Note: the PDK is modified. The flow below ran on IHP SG13G2 with a modified .lib file, in which the cells' delays, pin capacitances and power were randomly rescaled. The results are therefore not those of the original IHP SG13G2. The other PDK files (.lef, .gds, wire RC) are unchanged.

### src/rtl/quad_gen.sv
// Quadrature encoder generator: turns a step command (edge count, direction,
// edge period) into A/B quadrature outputs and an optional index pulse.
// Build option: define QUAD_GEN_INDEX_EN to track position and drive the index
// output i; without it, i is tied low and no position counter is built.
module quad_gen #(
  parameter int unsigned CNT_W       = 16,
  parameter int unsigned DIV_W       = 16,
  parameter int unsigned INDEX_EDGES = 4096
) (
  input  logic             clk,
  input  logic             rst,
  input  logic             cmd_valid,
  output logic             cmd_ready,
  input  logic [CNT_W-1:0] cmd_steps,
  input  logic             cmd_dir,
  input  logic [DIV_W-1:0] cmd_period,
  input  logic             abort,
  output logic             busy,
  output logic             done,
  output logic [1:0]       q,
  output logic             i
);

  typedef enum logic {IDLE, RUN} state_e;

`ifdef QUAD_GEN_INDEX_EN
  localparam int unsigned     POS_W   = (INDEX_EDGES > 1) ? $clog2(INDEX_EDGES) : 1;
  localparam logic [POS_W-1:0] POS_MAX = POS_W'(INDEX_EDGES - 1);
  logic [POS_W-1:0] pos_q, pos_d;
  logic             i_q, i_d;
`endif

  state_e           state_q, state_d;
  logic [CNT_W-1:0] steps_q, steps_d;
  logic             dir_q, dir_d;
  logic [DIV_W-1:0] reload_q, reload_d;
  logic [DIV_W-1:0] div_q, div_d;
  logic [DIV_W-1:0] per_m1_c;
  logic [1:0]       q_q, q_d;
  logic             cmd_ready_q, cmd_ready_d;
  logic             busy_q, busy_d;
  logic             done_q, done_d;

  // One Gray step: forward 00->01->11->10->00, reverse walks the other way.
  function automatic logic [1:0] gray_step(input logic [1:0] cur, input logic fwd);
    logic [1:0] nxt;
    nxt = cur;
    case (cur)
      2'b00:   nxt = fwd ? 2'b01 : 2'b10;
      2'b01:   nxt = fwd ? 2'b11 : 2'b00;
      2'b11:   nxt = fwd ? 2'b10 : 2'b01;
      default: nxt = fwd ? 2'b00 : 2'b11;
    endcase
    return nxt;
  endfunction

  // Next-state, divider, step counter and output logic.
  always_comb begin
    state_d     = state_q;
    steps_d     = steps_q;
    dir_d       = dir_q;
    reload_d    = reload_q;
    div_d       = div_q;
    q_d         = q_q;
    cmd_ready_d = cmd_ready_q;
    busy_d      = busy_q;
    done_d      = 1'b0;
    per_m1_c    = (cmd_period == '0) ? '0 : cmd_period - DIV_W'(1);
`ifdef QUAD_GEN_INDEX_EN
    pos_d       = pos_q;
`endif
    case (state_q)
      IDLE: begin
        if (cmd_valid && cmd_ready_q) begin
          if (cmd_steps == '0) begin
            done_d = 1'b1;
          end else begin
            state_d     = RUN;
            steps_d     = cmd_steps;
            dir_d       = cmd_dir;
            reload_d    = per_m1_c;
            div_d       = per_m1_c;
            cmd_ready_d = 1'b0;
            busy_d      = 1'b1;
          end
        end
      end
      RUN: begin
        // Abort outranks a divider expiry in the same cycle.
        if (abort || (steps_q == '0)) begin
          state_d     = IDLE;
          cmd_ready_d = 1'b1;
          busy_d      = 1'b0;
          done_d      = 1'b1;
        end else if (div_q == '0) begin
          q_d     = gray_step(q_q, dir_q);
          steps_d = steps_q - CNT_W'(1);
          div_d   = reload_q;
`ifdef QUAD_GEN_INDEX_EN
          if (dir_q) begin
            pos_d = (pos_q == POS_MAX) ? '0 : pos_q + POS_W'(1);
          end else begin
            pos_d = (pos_q == '0) ? POS_MAX : pos_q - POS_W'(1);
          end
`endif
        end else begin
          div_d = div_q - DIV_W'(1);
        end
      end
      default: state_d = IDLE;
    endcase
`ifdef QUAD_GEN_INDEX_EN
    i_d = (pos_d == '0);
`endif
  end

  // State and output registers with synchronous reset.
  always_ff @(posedge clk) begin
    if (rst) begin
      state_q     <= IDLE;
      steps_q     <= '0;
      dir_q       <= 1'b0;
      reload_q    <= '0;
      div_q       <= '0;
      q_q         <= 2'b00;
      cmd_ready_q <= 1'b1;
      busy_q      <= 1'b0;
      done_q      <= 1'b0;
    end else begin
      state_q     <= state_d;
      steps_q     <= steps_d;
      dir_q       <= dir_d;
      reload_q    <= reload_d;
      div_q       <= div_d;
      q_q         <= q_d;
      cmd_ready_q <= cmd_ready_d;
      busy_q      <= busy_d;
      done_q      <= done_d;
    end
  end

`ifdef QUAD_GEN_INDEX_EN
  // Position and index registers; index is high exactly at position 0.
  always_ff @(posedge clk) begin
    if (rst) begin
      pos_q <= '0;
      i_q   <= 1'b1;
    end else begin
      pos_q <= pos_d;
      i_q   <= i_d;
    end
  end

  assign i = i_q;
`else
  assign i = 1'b0;
`endif

  assign cmd_ready = cmd_ready_q;
  assign busy      = busy_q;
  assign done      = done_q;
  assign q         = q_q;

endmodule

### config.mk
export PLATFORM = ihp-sg13g2
export DESIGN_NAME = quad_gen
export DESIGN_NICKNAME = d
export VERILOG_FILES = /design/src/rtl/quad_gen.sv
export SDC_FILE = /design/constraint.sdc
export NUM_CORES = 1
export LEC_CHECK = 0
export BUFFER_PORTS_ARGS = -buffer_cell sg13g2_buf_1
export CELL_PAD_IN_SITES_DETAIL_PLACEMENT = 2
export CELL_PAD_IN_SITES_GLOBAL_PLACEMENT = 2
export CORE_UTILIZATION = 41
export CTS_CLUSTER_SIZE = 8
export DETAILED_ROUTE_END_ITERATION = 10
export LIB_FILES = /design/modified/sg13g2_stdcell_typ_1p20V_25C.lib
export PLACE_DENSITY = 0.95
export SETUP_SLACK_MARGIN = 0.4
export SLEW_MARGIN = 20
export SYNTH_ARGS = -nofsm -noshare
export SYNTH_HDL_FRONTEND = slang
export SYNTH_SLANG_ARGS = --single-unit
### constraint.sdc
create_clock -name clk -period 2.7 [get_ports clk]
set_input_delay 0.135 -clock clk [delete_from_list [all_inputs] [get_ports clk]]
set_output_delay 0.135 -clock clk [all_outputs]
set_load 0.1 [all_outputs]
### ihp-sg13g2_excerpts/config.mk
# From ihp-sg13g2/config.mk (excerpt)
# A value set with ?= is a default, which the design's own settings replace.
export DONT_USE_CELLS += \
sg13g2_lgcp_1 \
sg13g2_sighold \
sg13g2_slgcp_1 \
sg13g2_dfrbp_2
export IO_PLACER_V ?= Metal2
export IO_PLACER_H ?= Metal3
export CORE_MARGIN ?= 17.5
export PLACE_DENSITY ?= 0.65
export MIN_ROUTING_LAYER    ?= Metal2
export MAX_ROUTING_LAYER    ?= Metal5
### ihp-sg13g2_excerpts/tech.lef
# From ihp-sg13g2/lef/sg13g2_tech.lef (excerpt)
LAYER Metal2
  TYPE ROUTING ;
  DIRECTION VERTICAL ;
  PITCH 0.48 ;
  WIDTH 0.20 ;
END Metal2
LAYER Metal3
  TYPE ROUTING ;
  DIRECTION HORIZONTAL ;
  PITCH 0.42 ;
  WIDTH 0.20 ;
END Metal3
LAYER Metal4
  TYPE ROUTING ;
  DIRECTION VERTICAL ;
  PITCH 0.48 ;
  WIDTH 0.20 ;
END Metal4
LAYER Metal5
  TYPE ROUTING ;
  DIRECTION HORIZONTAL ;
  PITCH 0.42 ;
  WIDTH 0.20 ;
END Metal5
# From ihp-sg13g2/lef/sg13g2_stdcell.lef (excerpt)
SITE CoreSite
  CLASS CORE ;
  SIZE 0.48 BY 3.78 ;
END CoreSite
### ihp-sg13g2_excerpts/setRC.tcl
# From ihp-sg13g2/setRC.tcl (excerpt)
# kohm/um and pF/um, for estimates until the routed wires are extracted.
set_layer_rc -layer Metal2 -resistance 2.53519E-03 -capacitance 1.69121E-04
set_layer_rc -layer Metal3 -resistance 1.54329E-03 -capacitance 1.82832E-04
set_layer_rc -layer Metal4 -resistance 6.31424E-04 -capacitance 1.66454E-04
set_layer_rc -layer Metal5 -resistance 6.84051E-04 -capacitance 8.57431E-05
set_wire_rc -signal -resistance 2.07259E-03 -capacitance 1.73072E-04
set_wire_rc -clock -resistance 2.48603E-03 -capacitance 1.44812E-04
### ihp-sg13g2_excerpts/modified/cells.lib
/* modified .lib: these are not the original PDK's values */
/* An excerpt, not the whole library; the values are the modified ones that the flow read. Cells:
   for some kinds of gate, the type with the most instances after synthesis of the first run. It
   also covers part of the worst setup path after synthesis of the first run. Some of that path's
   arcs have their delay table, with only the index points near the path's slews and loads. Further
   tables are examples, with their first few index points only. Other cells, attributes and tables
   are omitted. */
/* /design/modified/sg13g2_stdcell_typ_1p20V_25C.lib (modified) */
library (sg13g2_stdcell_typ_1p20V_25C) {
  delay_model : table_lookup;
  capacitive_load_unit (1,pf);
  leakage_power_unit : "1pW";
  time_unit : "1ns";
  voltage_unit : "1V";
  input_threshold_pct_fall : 50;
  input_threshold_pct_rise : 50;
  nom_voltage : 1.2;
  output_threshold_pct_fall : 50;
  output_threshold_pct_rise : 50;
  slew_lower_threshold_pct_fall : 20;
  slew_lower_threshold_pct_rise : 20;
  slew_upper_threshold_pct_fall : 80;
  slew_upper_threshold_pct_rise : 80;
  power_lut_template (POWER_7x7ds1) {
    variable_1 : input_transition_time;
    variable_2 : total_output_net_capacitance;
  }
  lu_table_template (TIMING_DELAY_7x7ds1) {
    variable_1 : input_net_transition;
    variable_2 : total_output_net_capacitance;
  }
  power_lut_template (passive_POWER_7x1ds1) {
    variable_1 : input_transition_time;
  }
  cell (sg13g2_a21oi_1) {
    area : 9.072;
    cell_leakage_power : 95.0159;
    pin (Y) {
      direction : "output";
      function : "!((A1*A2)+B1)";
      timing () {
        related_pin : "A1";
        timing_sense : negative_unate;
        timing_type : combinational;
        cell_rise (TIMING_DELAY_7x7ds1) {
          index_1 ("0.0186, 0.0966, 0.174");
          index_2 ("0.001, 0.0234, 0.039");
          values ( \
            "0.0675507, 0.257332, 0.38698", \
            "0.104613, 0.304073, 0.434331", \
            "0.124901, 0.343371, 0.475286" \
          );
        }
      }
      internal_power () {
        related_pin : "B1";
        rise_power (POWER_7x7ds1) {
          index_1 ("0.0186, 0.0966, 0.174");
          index_2 ("0.001, 0.0234");
          values ( \
            "0.00343946, 0.0041257", \
            "0.00334829, 0.00374402", \
            "0.00358447, 0.00362661" \
          );
        }
      }
    }
    pin (A1) {
      direction : "input";
      capacitance : 0.00226044;
    }
    pin (A2) {
      direction : "input";
      capacitance : 0.00228712;
    }
    pin (B1) {
      direction : "input";
      capacitance : 0.00215872;
    }
  }
  cell (sg13g2_and2_1) {
    area : 9.072;
    cell_leakage_power : 174.765;
    pin (X) {
      direction : "output";
      function : "(A*B)";
    }
    pin (A) {
      direction : "input";
      capacitance : 0.00226288;
    }
    pin (B) {
      direction : "input";
      capacitance : 0.00225715;
    }
  }
  cell (sg13g2_and4_1) {
    area : 14.5152;
    pin (X) {
      direction : "output";
      function : "(A*B*C*D)";
      timing () {
        related_pin : "C";
        timing_sense : positive_unate;
        timing_type : combinational;
        cell_rise (TIMING_DELAY_7x7ds1) {
          index_1 ("0.0186, 0.0966, 0.174");
          index_2 ("0.001, 0.0234");
          values ( \
            "0.156029, 0.251726", \
            "0.188583, 0.284612", \
            "0.213395, 0.310745" \
          );
        }
      }
    }
    pin (A) {
      direction : "input";
      capacitance : 0.0021091;
    }
    pin (B) {
      direction : "input";
      capacitance : 0.00222125;
    }
    pin (C) {
      direction : "input";
      capacitance : 0.00221716;
    }
    pin (D) {
      direction : "input";
      capacitance : 0.00222424;
    }
  }
  cell (sg13g2_buf_1) {
    area : 7.2576;
    cell_leakage_power : 110.317;
    pin (X) {
      direction : "output";
      function : "A";
    }
    pin (A) {
      direction : "input";
      capacitance : 0.00239919;
    }
  }
  cell (sg13g2_buf_2) {
    area : 9.072;
    pin (X) {
      direction : "output";
      function : "A";
      timing () {
        related_pin : "A";
        timing_sense : positive_unate;
        timing_type : combinational;
        cell_rise (TIMING_DELAY_7x7ds1) {
          index_1 ("0.0186, 0.0966");
          index_2 ("0.001, 0.0468");
          values ( \
            "0.0605538, 0.136298", \
            "0.100989, 0.177901" \
          );
        }
      }
    }
    pin (A) {
      direction : "input";
      capacitance : 0.00277642;
    }
  }
  cell (sg13g2_dfrbpq_1) {
    area : 48.9888;
    cell_leakage_power : 663.671;
    pin (Q) {
      direction : "output";
      function : "IQ";
      timing () {
        related_pin : "CLK";
        timing_sense : non_unate;
        timing_type : rising_edge;
        cell_fall (TIMING_DELAY_7x7ds1) {
          index_1 ("0.0186, 0.0966, 0.174");
          index_2 ("0.001, 0.0234, 0.039");
          values ( \
            "0.189771, 0.257215, 0.299789", \
            "0.23603, 0.303629, 0.346372", \
            "0.267128, 0.334692, 0.377387" \
          );
        }
      }
    }
    pin (CLK) {
      direction : "input";
      capacitance : 0.00232653;
      internal_power () {
        rise_power (passive_POWER_7x1ds1) {
          index_1 ("0.0186, 0.0966");
          values ( \
            "0.0107154, 0.0103407" \
          );
        }
      }
    }
    pin (D) {
      direction : "input";
      capacitance : 0.00119248;
    }
    pin (RESET_B) {
      direction : "input";
      capacitance : 0.00427279;
    }
    ff (IQ,IQN) {
      clear : "RESET_B'";
      clocked_on : "CLK";
      next_state : "D";
    }
  }
  cell (sg13g2_inv_1) {
    area : 5.4432;
    cell_leakage_power : 51.6626;
    pin (Y) {
      direction : "output";
      function : "!(A)";
      timing () {
        related_pin : "A";
        timing_sense : negative_unate;
        timing_type : combinational;
        cell_rise (TIMING_DELAY_7x7ds1) {
          index_1 ("0.0186, 0.0966");
          index_2 ("0.001, 0.0234, 0.039");
          values ( \
            "0.0318753, 0.13159, 0.198612", \
            "0.0617418, 0.197437, 0.26713" \
          );
        }
      }
    }
    pin (A) {
      direction : "input";
      capacitance : 0.00220794;
    }
  }
  cell (sg13g2_mux2_1) {
    area : 18.144;
    cell_leakage_power : 234.022;
    pin (X) {
      direction : "output";
      function : "(!S*A0)+(S*A1)";
      timing () {
        related_pin : "A0";
        timing_sense : positive_unate;
        timing_type : combinational;
        cell_rise (TIMING_DELAY_7x7ds1) {
          index_1 ("0.0186, 0.0966");
          index_2 ("0.001, 0.0234, 0.039");
          values ( \
            "0.0940926, 0.1782, 0.231068", \
            "0.136389, 0.220893, 0.273875" \
          );
        }
      }
    }
    pin (A0) {
      direction : "input";
      capacitance : 0.00275274;
    }
    pin (A1) {
      direction : "input";
      capacitance : 0.00285576;
    }
    pin (S) {
      direction : "input";
      capacitance : 0.00499981;
    }
  }
  cell (sg13g2_nand2_1) {
    area : 7.2576;
    cell_leakage_power : 63.3716;
    pin (Y) {
      direction : "output";
      function : "!(A*B)";
    }
    pin (A) {
      direction : "input";
      capacitance : 0.00282821;
    }
    pin (B) {
      direction : "input";
      capacitance : 0.00291856;
    }
  }
  cell (sg13g2_nand4_1) {
    area : 10.8864;
    pin (Y) {
      direction : "output";
      function : "!(A*B*C*D)";
      timing () {
        related_pin : "D";
        timing_sense : negative_unate;
        timing_type : combinational;
        cell_fall (TIMING_DELAY_7x7ds1) {
          index_1 ("0.0186, 0.0966");
          index_2 ("0.001, 0.0234");
          values ( \
            "0.0754902, 0.23741", \
            "0.0990025, 0.263886" \
          );
        }
      }
    }
    pin (A) {
      direction : "input";
      capacitance : 0.00281361;
    }
    pin (B) {
      direction : "input";
      capacitance : 0.00295013;
    }
    pin (C) {
      direction : "input";
      capacitance : 0.00296849;
    }
    pin (D) {
      direction : "input";
      capacitance : 0.00293935;
    }
  }
  cell (sg13g2_nor2_1) {
    area : 7.2576;
    cell_leakage_power : 109.459;
    pin (Y) {
      direction : "output";
      function : "!(A+B)";
    }
    pin (A) {
      direction : "input";
      capacitance : 0.00282783;
    }
    pin (B) {
      direction : "input";
      capacitance : 0.00271473;
    }
  }
  cell (sg13g2_nor4_2) {
    area : 21.7728;
    pin (Y) {
      direction : "output";
      function : "!(A+B+C+D)";
      timing () {
        related_pin : "A";
        timing_sense : negative_unate;
        timing_type : combinational;
        cell_rise (TIMING_DELAY_7x7ds1) {
          index_1 ("0.0186, 0.0966");
          index_2 ("0.001, 0.0468");
          values ( \
            "0.151237, 0.525115", \
            "0.185858, 0.560483" \
          );
        }
      }
    }
    pin (A) {
      direction : "input";
      capacitance : 0.00535576;
    }
    pin (B) {
      direction : "input";
      capacitance : 0.00531696;
    }
    pin (C) {
      direction : "input";
      capacitance : 0.00527502;
    }
    pin (D) {
      direction : "input";
      capacitance : 0.00514659;
    }
  }
  cell (sg13g2_o21ai_1) {
    area : 9.072;
    cell_leakage_power : 130.439;
    pin (Y) {
      direction : "output";
      function : "!((A1+A2)*B1)";
      timing () {
        related_pin : "A1";
        timing_sense : negative_unate;
        timing_type : combinational;
        cell_rise (TIMING_DELAY_7x7ds1) {
          index_1 ("0.0186, 0.0966, 0.174");
          index_2 ("0.001, 0.0234");
          values ( \
            "0.090236, 0.301896", \
            "0.12872, 0.345643", \
            "0.153743, 0.383083" \
          );
        }
      }
      internal_power () {
        related_pin : "B1";
        rise_power (POWER_7x7ds1) {
          index_1 ("0.0186, 0.0966, 0.174");
          index_2 ("0.001, 0.0234, 0.039");
          values ( \
            "0.00307253, 0.00400427, 0.00399044", \
            "0.00279428, 0.00357606, 0.00364676", \
            "0.00306329, 0.00331361, 0.003561" \
          );
        }
      }
    }
    pin (A1) {
      direction : "input";
      capacitance : 0.00269724;
    }
    pin (A2) {
      direction : "input";
      capacitance : 0.00267248;
    }
    pin (B1) {
      direction : "input";
      capacitance : 0.0025677;
    }
  }
  cell (sg13g2_or3_1) {
    area : 12.7008;
    cell_leakage_power : 97.5384;
    pin (X) {
      direction : "output";
      function : "(A+B+C)";
      timing () {
        related_pin : "A";
        timing_sense : positive_unate;
        timing_type : combinational;
        cell_rise (TIMING_DELAY_7x7ds1) {
          index_1 ("0.0186, 0.0966");
          index_2 ("0.001, 0.0234, 0.039");
          values ( \
            "0.0916701, 0.18772, 0.249788", \
            "0.149728, 0.246337, 0.308349" \
          );
        }
      }
    }
    pin (A) {
      direction : "input";
      capacitance : 0.0020235;
    }
    pin (B) {
      direction : "input";
      capacitance : 0.00197155;
    }
    pin (C) {
      direction : "input";
      capacitance : 0.0018744;
    }
  }
  cell (sg13g2_tiehi) {
    area : 7.2576;
    cell_leakage_power : 69.0987;
    pin (L_HI) {
      direction : "output";
      function : "1";
    }
  }
  cell (sg13g2_xnor2_1) {
    area : 14.5152;
    cell_leakage_power : 253.197;
    pin (Y) {
      direction : "output";
      function : "!(A^B)";
      timing () {
        related_pin : "A";
        timing_sense : non_unate;
        timing_type : combinational;
        cell_rise (TIMING_DELAY_7x7ds1) {
          index_1 ("0.0186, 0.0966, 0.174");
          index_2 ("0.001, 0.0234, 0.039");
          values ( \
            "0.056028, 0.192007, 0.284637", \
            "0.0843959, 0.22514, 0.318145", \
            "0.102019, 0.253758, 0.347566" \
          );
        }
      }
    }
    pin (A) {
      direction : "input";
      capacitance : 0.00590288;
    }
    pin (B) {
      direction : "input";
      capacitance : 0.00534273;
    }
  }
}
The following results are with the modified .lib, not the original.
Word-level counts from Yosys, hierarchy flattened
Cells that the tools add are included.
{"block": "totals", "ff_bits": 55, "latch_bits": 0, "mem_bits_rw": 0, "romBits": 0, "inputBits": 37, "out_inout_bits": 6, "elab_cells": 66, "mem_count": 0}
{"block": "classes", "add_sub_neg": 3, "n_mul": 0, "div": 0, "n_lt_le_gt_ge": 0, "eq_ne": 7, "shift": 0, "n_mux": 32, "bitwise": 3, "n_reduce_logical": 12}
{"operator": "$mux W16", "count": 9}
{"operator": "$logic_not A16 Y1", "count": 4}
{"operator": "$pmux W16 S2", "count": 2}
{"operator": "$sub A16 B1 Y16 const B", "count": 3}
{"operator": "$mux W1", "count": 12}
{"operator": "$reduce_and A3 Y1", "count": 4}
{"operator": "$mux W2", "count": 4}
{"operator": "$pmux W1 S2", "count": 4}
{"operator": "$ne A2 B2 Y1 const B", "count": 3}
{"operator": "$pmux W2 S3", "count": 1}
{"operator": "$ne A2 B1 Y1 const B", "count": 2}
{"operator": "$reduce_and A4 Y1", "count": 1}
{"operator": "$not A1 Y1", "count": 3}
{"operator": "$eq A2 B1 Y1 const B", "count": 1}
{"operator": "$eq A2 B2 Y1 const B", "count": 1}
{"operator": "$logic_not A2 Y1", "count": 1}
{"operator": "$logic_and A1 B1 Y1", "count": 1}
{"operator": "$logic_or A1 B1 Y1", "count": 1}

Longest topological paths before layout
Gate-level depths: netlist of the first run.
{"block": "logic_depth", "ltp_word": 5, "depth_mapped": 10, "ltp_nobuf": 6}

Worst setup path after synthesis of the first run
No wires, ideal clock.
{"block": "synth_path", "path_type": "register to register", "from": "reg div_q[0]", "to": "reg steps_q[4]", "setup_time_ns": 0.164, "arrival_ns": 1.599, "t_required_ns": 2.536, "path_slack_ns": 0.937, "stages_incl_launch_ff": 11, "n_path_buf": 4, "synth_period_minus_slack_ns": 1.763, "cell_sequence": "dfrbpq_1 buf_16 nor4_2 and3_1 buf_2 and4_1 buf_2 buf_2 nand4_1 a21o_1 a21oi_1"}
{"block": "synth_between", "elab_chain_len": 3}
{"item": "start, declared", "line": "37", "rtl": "logic [DIV_W-1:0] div_q, div_d;"}
{"item": "start signal, assigned", "line": "134", "rtl": "div_q <= div_d;"}
{"item": "$logic_not A16 Y1", "line": "95", "rtl": "end else if (div_q == '0) begin"}
{"item": "$ne A2 B1 Y1 (no source line)"}
{"item": "$reduce_and A4 Y1 (no source line)"}
{"item": "end signal, assigned", "line": "131", "rtl": "steps_q <= steps_d;"}
{"item": "end, declared", "line": "34", "rtl": "logic [CNT_W-1:0] steps_q, steps_d;"}
No other way between the ends.
A chain may end at the register's enable or synchronous reset.

Worst setup path in the final report of the first run
{"block": "layout_path", "from": "reg div_q[4]", "to": "reg steps_q[4]"}
Same word-level chain as after synthesis.

Use of the excerpt's cells after synthesis of the first run
{"cell": "a21oi_1", "count": 65, "total_area_um2": 589.7}
{"cell": "o21ai_1", "count": 64, "total_area_um2": 580.6}
{"cell": "dfrbpq_1", "count": 55, "total_area_um2": 2694.4}
{"cell": "nand2_1", "count": 35, "total_area_um2": 254.0}
{"cell": "nor2_1", "count": 32, "total_area_um2": 232.2}
{"cell": "buf_1", "count": 17, "total_area_um2": 123.4}
{"cell": "inv_1", "count": 12, "total_area_um2": 65.3}
{"cell": "buf_2", "count": 11, "total_area_um2": 99.8}
{"cell": "xnor2_1", "count": 9, "total_area_um2": 130.6}
{"cell": "mux2_1", "count": 7, "total_area_um2": 127.0}
{"cell": "and2_1", "count": 7, "total_area_um2": 63.5}
{"cell": "or3_1", "count": 5, "total_area_um2": 63.5}
{"cell": "nand4_1", "count": 4, "total_area_um2": 43.5}
{"cell": "nor4_2", "count": 3, "total_area_um2": 65.3}
{"cell": "and4_1", "count": 3, "total_area_um2": 43.5}
{"cell": "tiehi", "count": 1, "total_area_um2": 7.3}
{"cell": "types not in the excerpt (21)", "count": 126, "total_area_um2": 1402.0}
{"cell": "all cells", "count": 456, "total_area_um2": 6585.8}

Cell delays on the worst setup path before layout of the first run
No wires, ideal clock.
{"block": "synth_path_start", "path_type": "register to register", "launch_clock_arrival_ns": 0.0000}
{"cell": "dfrbpq_1", "arc": "CLK to Q", "edges": "rise to fall", "input_transition_ns": 0.0000, "fanout": 1, "load_pF": 0.0178, "cell_delay_ns": 0.2292}
{"cell": "buf_16", "arc": "A to X", "edges": "fall to fall", "input_transition_ns": 0.0770, "fanout": 7, "load_pF": 0.0236, "cell_delay_ns": 0.1025}
{"cell": "nor4_2", "arc": "A to Y", "edges": "fall to rise", "input_transition_ns": 0.0242, "fanout": 4, "load_pF": 0.0133, "cell_delay_ns": 0.2545}
{"cell": "and3_1", "arc": "A to X", "edges": "rise to rise", "input_transition_ns": 0.2380, "fanout": 1, "load_pF": 0.0028, "cell_delay_ns": 0.1898}
{"cell": "buf_2", "arc": "A to X", "edges": "rise to rise", "input_transition_ns": 0.0437, "fanout": 4, "load_pF": 0.0137, "cell_delay_ns": 0.0947}
{"cell": "and4_1", "arc": "C to X", "edges": "rise to rise", "input_transition_ns": 0.0438, "fanout": 1, "load_pF": 0.0028, "cell_delay_ns": 0.1744}
{"cell": "buf_2", "arc": "A to X", "edges": "rise to rise", "input_transition_ns": 0.0444, "fanout": 5, "load_pF": 0.0130, "cell_delay_ns": 0.0939}
{"cell": "buf_2", "arc": "A to X", "edges": "rise to rise", "input_transition_ns": 0.0423, "fanout": 10, "load_pF": 0.0246, "cell_delay_ns": 0.1121}
{"cell": "nand4_1", "arc": "D to Y", "edges": "rise to fall", "input_transition_ns": 0.0665, "fanout": 1, "load_pF": 0.0020, "cell_delay_ns": 0.0976}
{"cell": "a21o_1", "arc": "A1 to X", "edges": "fall to fall", "input_transition_ns": 0.0808, "fanout": 1, "load_pF": 0.0023, "cell_delay_ns": 0.1721}
{"cell": "a21oi_1", "arc": "A1 to Y", "edges": "fall to rise", "input_transition_ns": 0.0375, "fanout": 1, "load_pF": 0.0012, "cell_delay_ns": 0.0781}
{"block": "synth_capture", "arrival_ns": 1.5989, "t_required_ns": 2.5364, "path_slack_ns": 0.9375}

The following results are with the modified .lib, not the original.
==> impl_metrics.py, run 1 <==
metrics = {
    "pwr": {
        "p_comb_share_pct": 24.9,
        "power_switching_mw": 0.506,
        "seqPwrFrac_pct": 57.8,
        "power.internal_mw": 1.59,
        "power.density_mw_per_mm2": 285,
        "p_clk_share_pct": 17.3,
        "ir_drop_mv": 7.54,
        "switching_share_pct": 24.1,
        "power_leakage_nw": 632,
    },
    "floorplan": {
        "die_w_microns": 162,
        "die_h_microns": 162,
        "taps": 0,
        "die_area_sq_mm": 0.0262,
        "row_count": 33,
        "core_sq_mm": 0.0157,
        "initial_core_util_pct": 41.8,
        "ios": 43,
    },
    "critical_path": {
        "criticalPathCategory": "register to register",
        "cp.required_ns": 2.80,
        "start_kind": "register",
        "reg2reg_from": "div_q[4]",
        "critPathLaunch": "div_q[4]",
        "worstReg2RegEnd": "steps_q[4]",
        "r2r_setup_slack_ns": 0.54,
        "endpoint_kind": "register",
        "r2r.worst_path.cells": 8,
        "crit_arrival_ns": 2.26,
        "cp_max_fo": 8,
        "endpoint": "steps_q[4]",
    },
    "global_routing": {
        "grt_overflow": 0,
        "grt_pass1_wl_microns": 26200,
        "antenna_found_initial": 0,
        "grt.total_usage_pct": 8.78,
        "grt_max_degree": 9,
        "grt_pass1_vias": 3826,
    },
    "finish": {
        "nets": 604,
        "layout_common_cells": "buf_1, a21oi_1, o21ai_1",
        "drive_gt1_share_pct": 4.59,
        "final_common_cell": "buf_1",
        "n_fill_cell": 1077,
        "area_delta_synth_final_pct": 11.6,
        "antennaDiodeCount": 0,
        "fin_area_sq_mm": 0.00735,
    },
    "place": {
        "hpwl_microns": 13100,
        "numPortBuffers": 41,
        "place_area_sq_mm": 0.00717,
        "place_congestion": 0.496,
    },
    "job": {
        "cap_violations": 0,
    },
    "clock_tree": {
        "clk_pin_slew_worst_paths_ns": 0.05,
        "cts_made_buffers": 9,
        "root_buffer": "buf_4",
        "cts_hold_buf": 0,
        "htreeDepth": 3,
        "cts_buffer_depth": 2,
        "cts_tree": "done",
        "numClockSinks": 55,
        "worstSkewPairLatency_ns": 0.27,
    },
    "synthesis": {
        "ys_ff_latch": 55,
        "seq_area_frac_synth_pct": 40.9,
        "ys_warn_count": 1,
        "ys_types": 37,
        "netlist_area_sq_mm": 0.00659,
        "postSynthCellCount": 456,
        "avgSynthCellArea_sq_um": 14.4,
    },
    "timing": {
        "setup_viol": 0,
        "finClkSkew_ns": 0.00589,
        "worst_pin_slew_ns": 0.453,
        "slew_violations": 0,
        "relSlewSlack_pct": 81.9,
        "drv_fanout": 0,
        "finalSetupTns_ns": 0,
        "rsz0062_at_grt": "false",
        "worst_hold_slack_ns": 0.0788,
        "hold_violations": 0,
        "min_period_ns": 2.16,
        "max_freq_mhz": 463,
        "post-route-period-util_pct": 80.0,
    },
    "drt": {
        "routedWlPerCell_microns": 29.1,
        "drt-vias-per-instance": 6.31,
        "drt_wl_total_microns": 16500,
        "drc_errors": 0,
        "drtAntennaViolNets": 0,
        "dr_wl_metal4_microns": 354,
        "dr_wl_metal3_microns": 6850,
        "vias": 3573,
        "drt-metal2-wl_microns": 9260,
        "drtPass1Iterations": 4,
        "drtIter0Drc": 257,
    },
    "min_path": {
        "hold_path.class": "input port to register",
        "hold_depth": 3,
    },
    "run_status": {
        "status": "complete, no violations",
    },
}
## repair_timing
item	in CTS	in global routing
gates resized for setup	3	5
pin swaps	1	2
setup endpoints to repair	14	12
setup buffers	1	1
## layer usage
metal | track usage [%] | share of wire (%) | vias to the layer above
Metal1 | - | - | 1816
Metal2 | 23.8 | 56 | 1695
Metal3 | 12.6 | 42 | 62
Metal4 | 0 | 2.1 | 0
Metal5 | 0 | 0 | -
## flip-flops by register name (all words and copies together) (netlist names)
| name | cells |
|---|---|
| q | 2 |
| state_q | 1 |
| busy | 1 |
| div_q | 16 |
| dir_q | 1 |
| steps_q | 16 |
| reload_q | 16 |
| done | 1 |
| cmd_ready | 1 |
## cell families (layout without fill, tap and decap cells)
| family | after synthesis | count (layout) | share of synthesized area, % |
|---|---|---|---|
| mux | 7 | 7 | 1.93 |
| xor+xnor | 15 | 15 | 3.31 |
| flops | 55 | 55 | 40.9 |
| compound gates | 151 | 151 | 21.7 |
| simple gates | 176 | 176 | 24.6 |
| buf+inv | 50 | 106 | 7.30 |
| other cells | 2 | 56 | 0.220 |
## metrics by stage
stage          utilization [%]  power, mW  instances  worst slack, ns
4_1_cts                   46.6       2.09        565            0.483
2_1_floorplan                -       1.61        510            0.937
3_5_place_dp              45.5       1.72        554            0.202
5_1_grt                   46.7       2.19        566            0.403
3_3_place_gp              45.5       1.69        554            0.512
6_report                  46.7       2.10        566            0.541
## layout make-up
class                   count  area (sq um)  area share (%)
tie cells                  56           406            5.53
clock buffers              10           138            1.88
inverters                  15          98.0            1.33
flip-flops and latches     55          2690            36.7
repair buffers             81           593            8.07
multi-input cells         349          3420            46.5
## worst min path at each step
stage | startpoint | to | slack, ns
detailed placement | cmd_dir | dir_q | 0.36
floorplan | cmd_steps[15] | steps_q[15] | 0.25
CTS | cmd_steps[15] | steps_q[15] | 0.07
finish | cmd_dir | dir_q | 0.08
global route | cmd_dir | dir_q | 0.06
global placement | cmd_dir | dir_q | 0.34
## synth_stat cells, drive strengths merged
cell | n | area (sq um)
buf | 35 | 383
or3 | 5 | 63.5
nand3 | 15 | 136
nand2b | 13 | 118
nor4 | 14 | 185
a21oi | 65 | 590
nor3 | 17 | 161
nand2 | 35 | 254
or2 | 4 | 36.3
xnor2 | 9 | 131
inv | 15 | 98.0
and2 | 7 | 63.5
a22oi | 13 | 141
xor2 | 6 | 87.1
mux2 | 7 | 127
tielo | 1 | 7.26
nor2b | 18 | 163
a21o | 6 | 76.2
and3 | 4 | 50.8
nand3b | 3 | 38.1
a221oi | 3 | 43.5
tiehi | 1 | 7.26
dfrbpq | 55 | 2690
nor2 | 32 | 232
or4 | 2 | 30.8
and4 | 3 | 43.5
nand4 | 4 | 43.5
o21ai | 64 | 581
## critical path, stage by stage, from the launching register on
cell and delay, ns:
dfrbpq_1 0.29, nor4_2 0.30, and3_1 0.26, and4_2 0.30, buf_1 0.20, buf_2 0.19
nand4_1 0.15, a21o_1 0.20, a21oi_1 0.10
## power groups by stage
stage	combinational [mW]	clock [mW]	sequential (mW)
after floorplan	0.384	0	1.22
after global placement	0.469	0	1.22
after detailed placement	0.494	0	1.23
after CTS	0.508	0.368	1.21
after global routing	0.576	0.398	1.22
final	0.523	0.363	1.21
Note: power is estimated with default switching activity, not from simulation.
==> run 2, diff against run 1 <==
CORE_UTILIZATION = 38   (was 41)
PLACE_DENSITY = 0.89   (was 0.95)
clock period = 2.1 ns   (was 2.7 ns; I/O delays follow)
The following results are with the modified .lib, not the original.
==> run 2 against run 1 <==
Net effect:
- register-to-register slack got worse by 0.38 ns
- total power increased by 46%
- clock power increased by 41%
- via count increased by 20%
- sequential power increased by 30%
- critical path type unchanged
- critical endpoint is now steps_q[8]
- largest power group unchanged
==> impl_metrics.py, run 2 (synthesis gave the netlist of run 1 again) <==
metrics = {
    "run_status": {
        "status": "complete, no violations",
    },
    "global_routing": {
        "antenna_found_initial": 0,
        "grt.total_usage_pct": 9.52,
        "grt_pass1_wl_microns": 30200,
        "grt_overflow": 0,
        "grt_pass1_vias": 4180,
        "grt_max_degree": 9,
    },
    "timing": {
        "post-route-period-util_pct": 92.4,
        "finClkSkew_ns": 0.0133,
        "worst_pin_slew_ns": 0.480,
        "relSlewSlack_pct": 80.9,
        "hold_violations": 0,
        "slew_violations": 0,
        "finalSetupTns_ns": 0,
        "min_period_ns": 1.94,
        "rsz0062_at_grt": "true",
        "setup_viol": 0,
        "max_freq_mhz": 515,
        "drv_fanout": 0,
    },
    "finish": {
        "final_common_cell": "buf_1",
        "nets": 665,
        "n_fill_cell": 1159,
        "drive_gt1_share_pct": 16.1,
        "reg_top3": "div_q (16), reload_q (16), steps_q (16)",
        "area_delta_synth_final_pct": 25.4,
        "instances_no_fill": 627,
        "antennaDiodeCount": 0,
        "layout_common_cells": "buf_1, o21ai_1, tiehi",
    },
    "clock_tree": {
        "cts_made_buffers": 9,
        "cts_buffer_depth": 2,
        "worstSkewPairLatency_ns": 0.29,
        "root_buffer": "buf_4",
        "htreeDepth": 3,
        "numClockSinks": 55,
        "clk_pin_slew_worst_paths_ns": 0.07,
        "cts_tree": "done",
        "cts_hold_buf": 0,
    },
    "min_path": {
        "hold_path_end": "dir_q",
        "hold_depth": 3,
        "min_from": "cmd_dir",
        "hold_path.class": "input port to register",
    },
    "place": {
        "dp.cells": 564,
        "hpwl_microns": 13400,
        "numPortBuffers": 41,
        "place_congestion": 0.516,
    },
    "critical_path": {
        "r2r.worst_path.cells": 7,
        "worstReg2RegEnd": "steps_q[8]",
        "cp_max_fo": 7,
        "r2r_setup_slack_ns": 0.16,
        "endpoint_kind": "register",
        "cp.required_ns": 2.20,
        "reg2reg_from": "div_q[3]",
        "start_kind": "register",
        "criticalPathCategory": "register to register",
        "crit_arrival_ns": 2.04,
    },
    "floorplan": {
        "taps": 0,
        "ios": 43,
        "die_area_sq_mm": 0.0278,
        "initial_core_util_pct": 39.1,
        "row_count": 34,
        "core_sq_mm": 0.0168,
        "die_h_microns": 167,
        "die_w_microns": 167,
    },
    "pwr": {
        "p_comb_share_pct": 32.2,
        "power_leakage_nw": 651,
        "power.density_mw_per_mm2": 372,
        "ir_drop_mv": 6.01,
        "switching_share_pct": 27.3,
        "seqPwrFrac_pct": 51.1,
        "power_switching_mw": 0.837,
        "p_clk_share_pct": 16.7,
        "power.internal_mw": 2.23,
    },
    "job": {
        "cap_violations": 0,
    },
    "drt": {
        "drtPass1Iterations": 4,
        "vias": 4273,
        "routedWlPerCell_microns": 37.1,
        "drt_wl_total_microns": 23300,
        "drc_errors": 0,
        "drtAntennaViolNets": 0,
        "drtIter0Drc": 348,
        "drt-vias-per-instance": 6.81,
    },
}
[run 2: changes by cell type in the layout (fill, tap and decap cells not counted), sizes merged]
cell / change
buf: +61
[run 2: area by class of cell]
type	instances	area, sq um	share of cell area, %
Clock buffer	10	138	1.67
Inverter	15	99.8	1.21
Multi-Input combinational cell	349	3610	43.7
Sequential cell	55	2720	32.9
Tie cell	56	406	4.92
Timing Repair Buffer	142	1280	15.6
[run 2: timing repair]
item | 4_1_cts | 5_1_grt
cloned | 0 | 0
endpoints found under the setup margin | 42 | 49
hold endpoints to repair | 0 | 0
pin swaps | 24 | 43
gates resized for setup | 40 | 44
setup buffers | 20 | 33
[run 2: layer usage]
metal / track usage (%) / routed length, microns
Metal5: 0 / 1
Metal4: 0.442 / 1880
Metal3: 13.1 / 8650
Metal2: 26.2 / 12700
[run 2: critical path: stages, from the launching register on]
cell,delay (ns)
dfrbpq_2,0.26
nor4_2,0.28
and3_2,0.27
and4_2,0.34
buf_8,0.15
a21oi_2,0.10
o21ai_1,0.17
o21ai_1,0.18
[run 2: power by group through the flow]
stage | Combinational [mW] | Sequential [mW] | Clock, mW
2_1_floorplan | 0.493 | 1.57 | 0
3_3_place_gp | 0.647 | 1.57 | 0
3_5_place_dp | 0.674 | 1.57 | 0
4_1_cts | 0.773 | 1.56 | 0.480
5_1_grt | 1.06 | 1.57 | 0.555
6_report | 0.989 | 1.57 | 0.512
[run 2: worst max path at each step]
stage / start / to / slack [ns]
final: div_q[3] / steps_q[8] / 0.16
after CTS: div_q[7] / div_q[8] / 0.34
after global routing: steps_q[0] / steps_q[8] / 0.03
after global placement: cmd_steps[3] / div_q[6] / 0.14
after floorplan: div_q[0] / steps_q[4] / 0.40
after detailed placement: cmd_steps[3] / steps_q[5] / 0.11
[run 2: stage by stage]
stage	hold slack [ns]	utilization [%]	setup WS, ns	instance area (sq um)	power, mW
3_5_place_dp	0.312	43.4	0.114	7310	2.25
3_3_place_gp	0.307	43.4	0.139	7310	2.21
6_report	0.0211	49.0	0.160	8260	3.07
2_1_floorplan	0.220	-	0.403	6980	2.06
5_1_grt	-0.00337	49.0	0.0350	8260	3.19
4_1_cts	0.0274	46.2	0.336	7780	2.81
==> run 3, diff against run 2 <==
ABC_AREA = 1   (was unset)
CORE_UTILIZATION = 37   (was 38)
PLACE_DENSITY = 0.91   (was 0.89)
The following results are with the modified .lib, not the original.
==> run 3 against run 2 <==
Net effect:
- the run now ends with setup timing unresolved
- hold slack better by 0.18 ns
- worst setup slack got worse by 0.29 ns
- sequential cell count unchanged
- via count rose by 5.2%
- clock-buffer cell count unchanged
- global-route usage decreased by 0.46 points
- die area up 11%
- critical path type unchanged
- largest power group unchanged
==> impl_metrics.py, run 3 <==
metrics = {
    "floorplan": {
        "ios": 43,
        "initial_core_util_pct": 38.4,
        "die_w_microns": 176,
        "die_h_microns": 176,
        "die_area_sq_mm": 0.0309,
        "core_sq_mm": 0.0191,
        "taps": 0,
        "row_count": 36,
    },
    "timing": {
        "slew_violations": 0,
        "worst_pin_slew_ns": 0.458,
        "relSlewSlack_pct": 81.7,
        "drv_fanout": 0,
        "max_freq_mhz": 449,
        "min_period_ns": 2.23,
        "post-route-period-util_pct": 106,
        "setup_viol": 21,
        "finClkSkew_ns": 0.00842,
        "layout_setup_ws_ns": -0.128,
        "rsz0062_at_grt": "true",
        "finalSetupTns_ns": -1.35,
        "hold_violations": 0,
    },
    "critical_path": {
        "crit_arrival_ns": 2.29,
        "criticalPathCategory": "register to register",
        "worstReg2RegEnd": "steps_q[2]",
        "endpoint_kind": "register",
        "reg2reg_from": "div_q[1]",
        "r2r.worst_path.cells": 16,
        "start_kind": "register",
        "cp.required_ns": 2.16,
        "r2r_setup_slack_ns": -0.13,
        "cp_max_fo": 6,
    },
    "drt": {
        "routedWlPerCell_microns": 28.2,
        "drtPass1Iterations": 4,
        "drc_errors": 0,
        "drt-vias-per-instance": 5.62,
        "drtIter0Drc": 258,
        "vias": 4494,
        "drtAntennaViolNets": 0,
        "drt_wl_total_microns": 22500,
    },
    "clock_tree": {
        "worstSkewPairLatency_ns": 0.21,
        "cts_made_buffers": 9,
        "cts_buffer_depth": 2,
        "cts_tree": "done",
        "numClockSinks": 55,
        "clk_pin_slew_worst_paths_ns": 0.04,
        "htreeDepth": 3,
        "cts_hold_buf": 0,
        "root_buffer": "buf_8",
    },
    "synthesis": {
        "netlist_area_sq_mm": 0.00733,
        "synth_common_cells": "nand2_1, inv_1, nand3_1",
        "synth.largest_area_cell": "dfrbpq_1",
        "avgSynthCellArea_sq_um": 12.0,
        "postSynthCellCount": 610,
        "ys_warn_count": 1,
        "synth-xor-area-share_pct": 3.37,
        "ys_types": 28,
        "synth_comb_area_leader": "simple AND/OR/NAND/NOR gates",
        "synth_simple_gate_area_share_pct": 38.9,
        "ys_ff_latch": 55,
        "ys_top_cells_by_area": "dfrbpq_1, nand2_1, inv_1",
        "seq_area_frac_synth_pct": 36.8,
        "synth_top_flop_cell": "dfrbpq_1",
        "synthMuxAreaShare_pct": 0,
        "synth.most_common_cell": "nand2_1",
        "synth_compound_area_share_pct": 8.62,
        "synth_top_area_share_pct": 36.8,
    },
    "pwr": {
        "power_leakage_nw": 734,
        "power.density_mw_per_mm2": 369,
        "ir_drop_mv": 13.2,
        "power_switching_mw": 0.888,
        "p_clk_share_pct": 22.4,
        "p_comb_share_pct": 31.7,
        "seqPwrFrac_pct": 45.9,
        "power.internal_mw": 2.60,
        "switching_share_pct": 25.5,
    },
    "finish": {
        "n_fill_cell": 1311,
        "fin_util_pct": 49.6,
        "area_delta_synth_final_pct": 29.1,
        "reg_top3": "div_q (16), reload_q (16), steps_q (16)",
        "nets": 831,
        "antennaDiodeCount": 0,
        "final_common_cell": "buf_1",
        "drive_gt1_share_pct": 17.4,
        "layout_common_cells": "buf_1, nand2_1, inv_1",
    },
    "global_routing": {
        "grt_pass1_vias": 4668,
        "antenna_found_initial": 0,
        "grt.total_usage_pct": 9.06,
        "grt_max_degree": 9,
        "grt_overflow": 0,
        "grt_pass1_wl_microns": 31900,
    },
    "min_path": {
        "min_from": "rst",
        "hold_path_end": "div_q[14]",
        "hold_path.class": "input port to register",
        "hold_depth": 4,
    },
    "place": {
        "numPortBuffers": 41,
        "place_congestion": 0.475,
        "hpwl_microns": 14300,
    },
    "run_status": {
        "violations": "setup timing",
        "status": "finished, violations left",
    },
    "job": {
        "cap_violations": 0,
    },
}
-- run 3: changes by cell type in the layout (fill, tap and decap cells not counted), moves of 32 or more --
cell,delta
a21oi_1,-42
inv_1,+80
nand2_1,+75
nand2_2,+32
nand2b_1,+40
nand3_1,+41
-- run 3: area by class of cell --
cell class / count / area [sq um] / area share, %
tie cells: 56 / 406 / 4.30
multi-input cells: 413 / 3910 / 41.4
repair buffers: 150 / 1530 / 16.2
inverters: 109 / 648 / 6.85
clock buffers: 10 / 220 / 2.32
flip-flops and latches: 55 / 2710 / 28.6
clock inverters: 6 / 32.7 / 0.345
-- run 3: through the flow --
step	worst slack (ns)	instance area, sq um	cells	hold WS, ns	total power [mW]
floorplan	0.141	7810	664	0.242	2.19
global placement	0.159	8330	738	0.316	2.37
detailed placement	-0.103	8330	738	0.356	2.43
CTS	0.113	8990	776	0.168	3.33
global route	-0.330	9460	799	0.210	3.64
finish	-0.128	9460	799	0.198	3.49
-- run 3: layer usage --
layer	vias to the layer above	track usage, %	wire length, microns
Metal1	2253	-	-
Metal2	2144	25.7	13400
Metal4	0	0.0440	967
Metal3	97	12.1	8140
Metal5	-	0	0
-- run 3: worst max path at each step --
stage	from	slack [ns]	endpoint
5_1_grt	div_q[0]	-0.33	steps_q[4]
3_5_place_dp	div_q[0]	-0.10	div_q[6]
3_3_place_gp	div_q[0]	0.16	steps_q[5]
4_1_cts	steps_q[1]	0.11	steps_q[6]
2_1_floorplan	steps_q[0]	0.14	steps_q[11]
6_report	div_q[1]	-0.13	steps_q[2]
-- run 3: logic make-up after synthesis --
| kind of cell | count (synthesis) |
|---|---|
| buffers and inverters | 140 |
| AOI/OAI and AO/OA | 62 |
| xor gates and xnor gates | 17 |
| DFF | 55 |
| other | 2 |
| and+or+nand+nor | 334 |
-- run 3: worst max-delay path, cell delays in order, from the launching register on --
cell,delay (ns)
dfrbpq_2,0.24
nor2_2,0.10
nand4_1,0.13
inv_1,0.09
nand4_1,0.20
inv_2,0.11
nand4_1,0.19
nor2b_2,0.13
nand4_1,0.12
buf_4,0.12
buf_1,0.09
nand2_2,0.06
buf_8,0.10
buf_1,0.08
nand3b_1,0.15
nand2_2,0.09
nor2b_2,0.07
-- run 3: power by group through the flow --
stage | logic [mW] | registers (mW) | clock network, mW
floorplan | 0.587 | 1.60 | 0
global placement | 0.776 | 1.59 | 0
detailed placement | 0.825 | 1.60 | 0
CTS | 0.962 | 1.59 | 0.777
global route | 1.20 | 1.61 | 0.831
finish | 1.10 | 1.60 | 0.782
-- run 3: repair_timing --
item	in CTS	in global routing
resized for setup	54	63
setup endpoints to repair	48	54
pin swaps	19	34
setup buffers	22	23
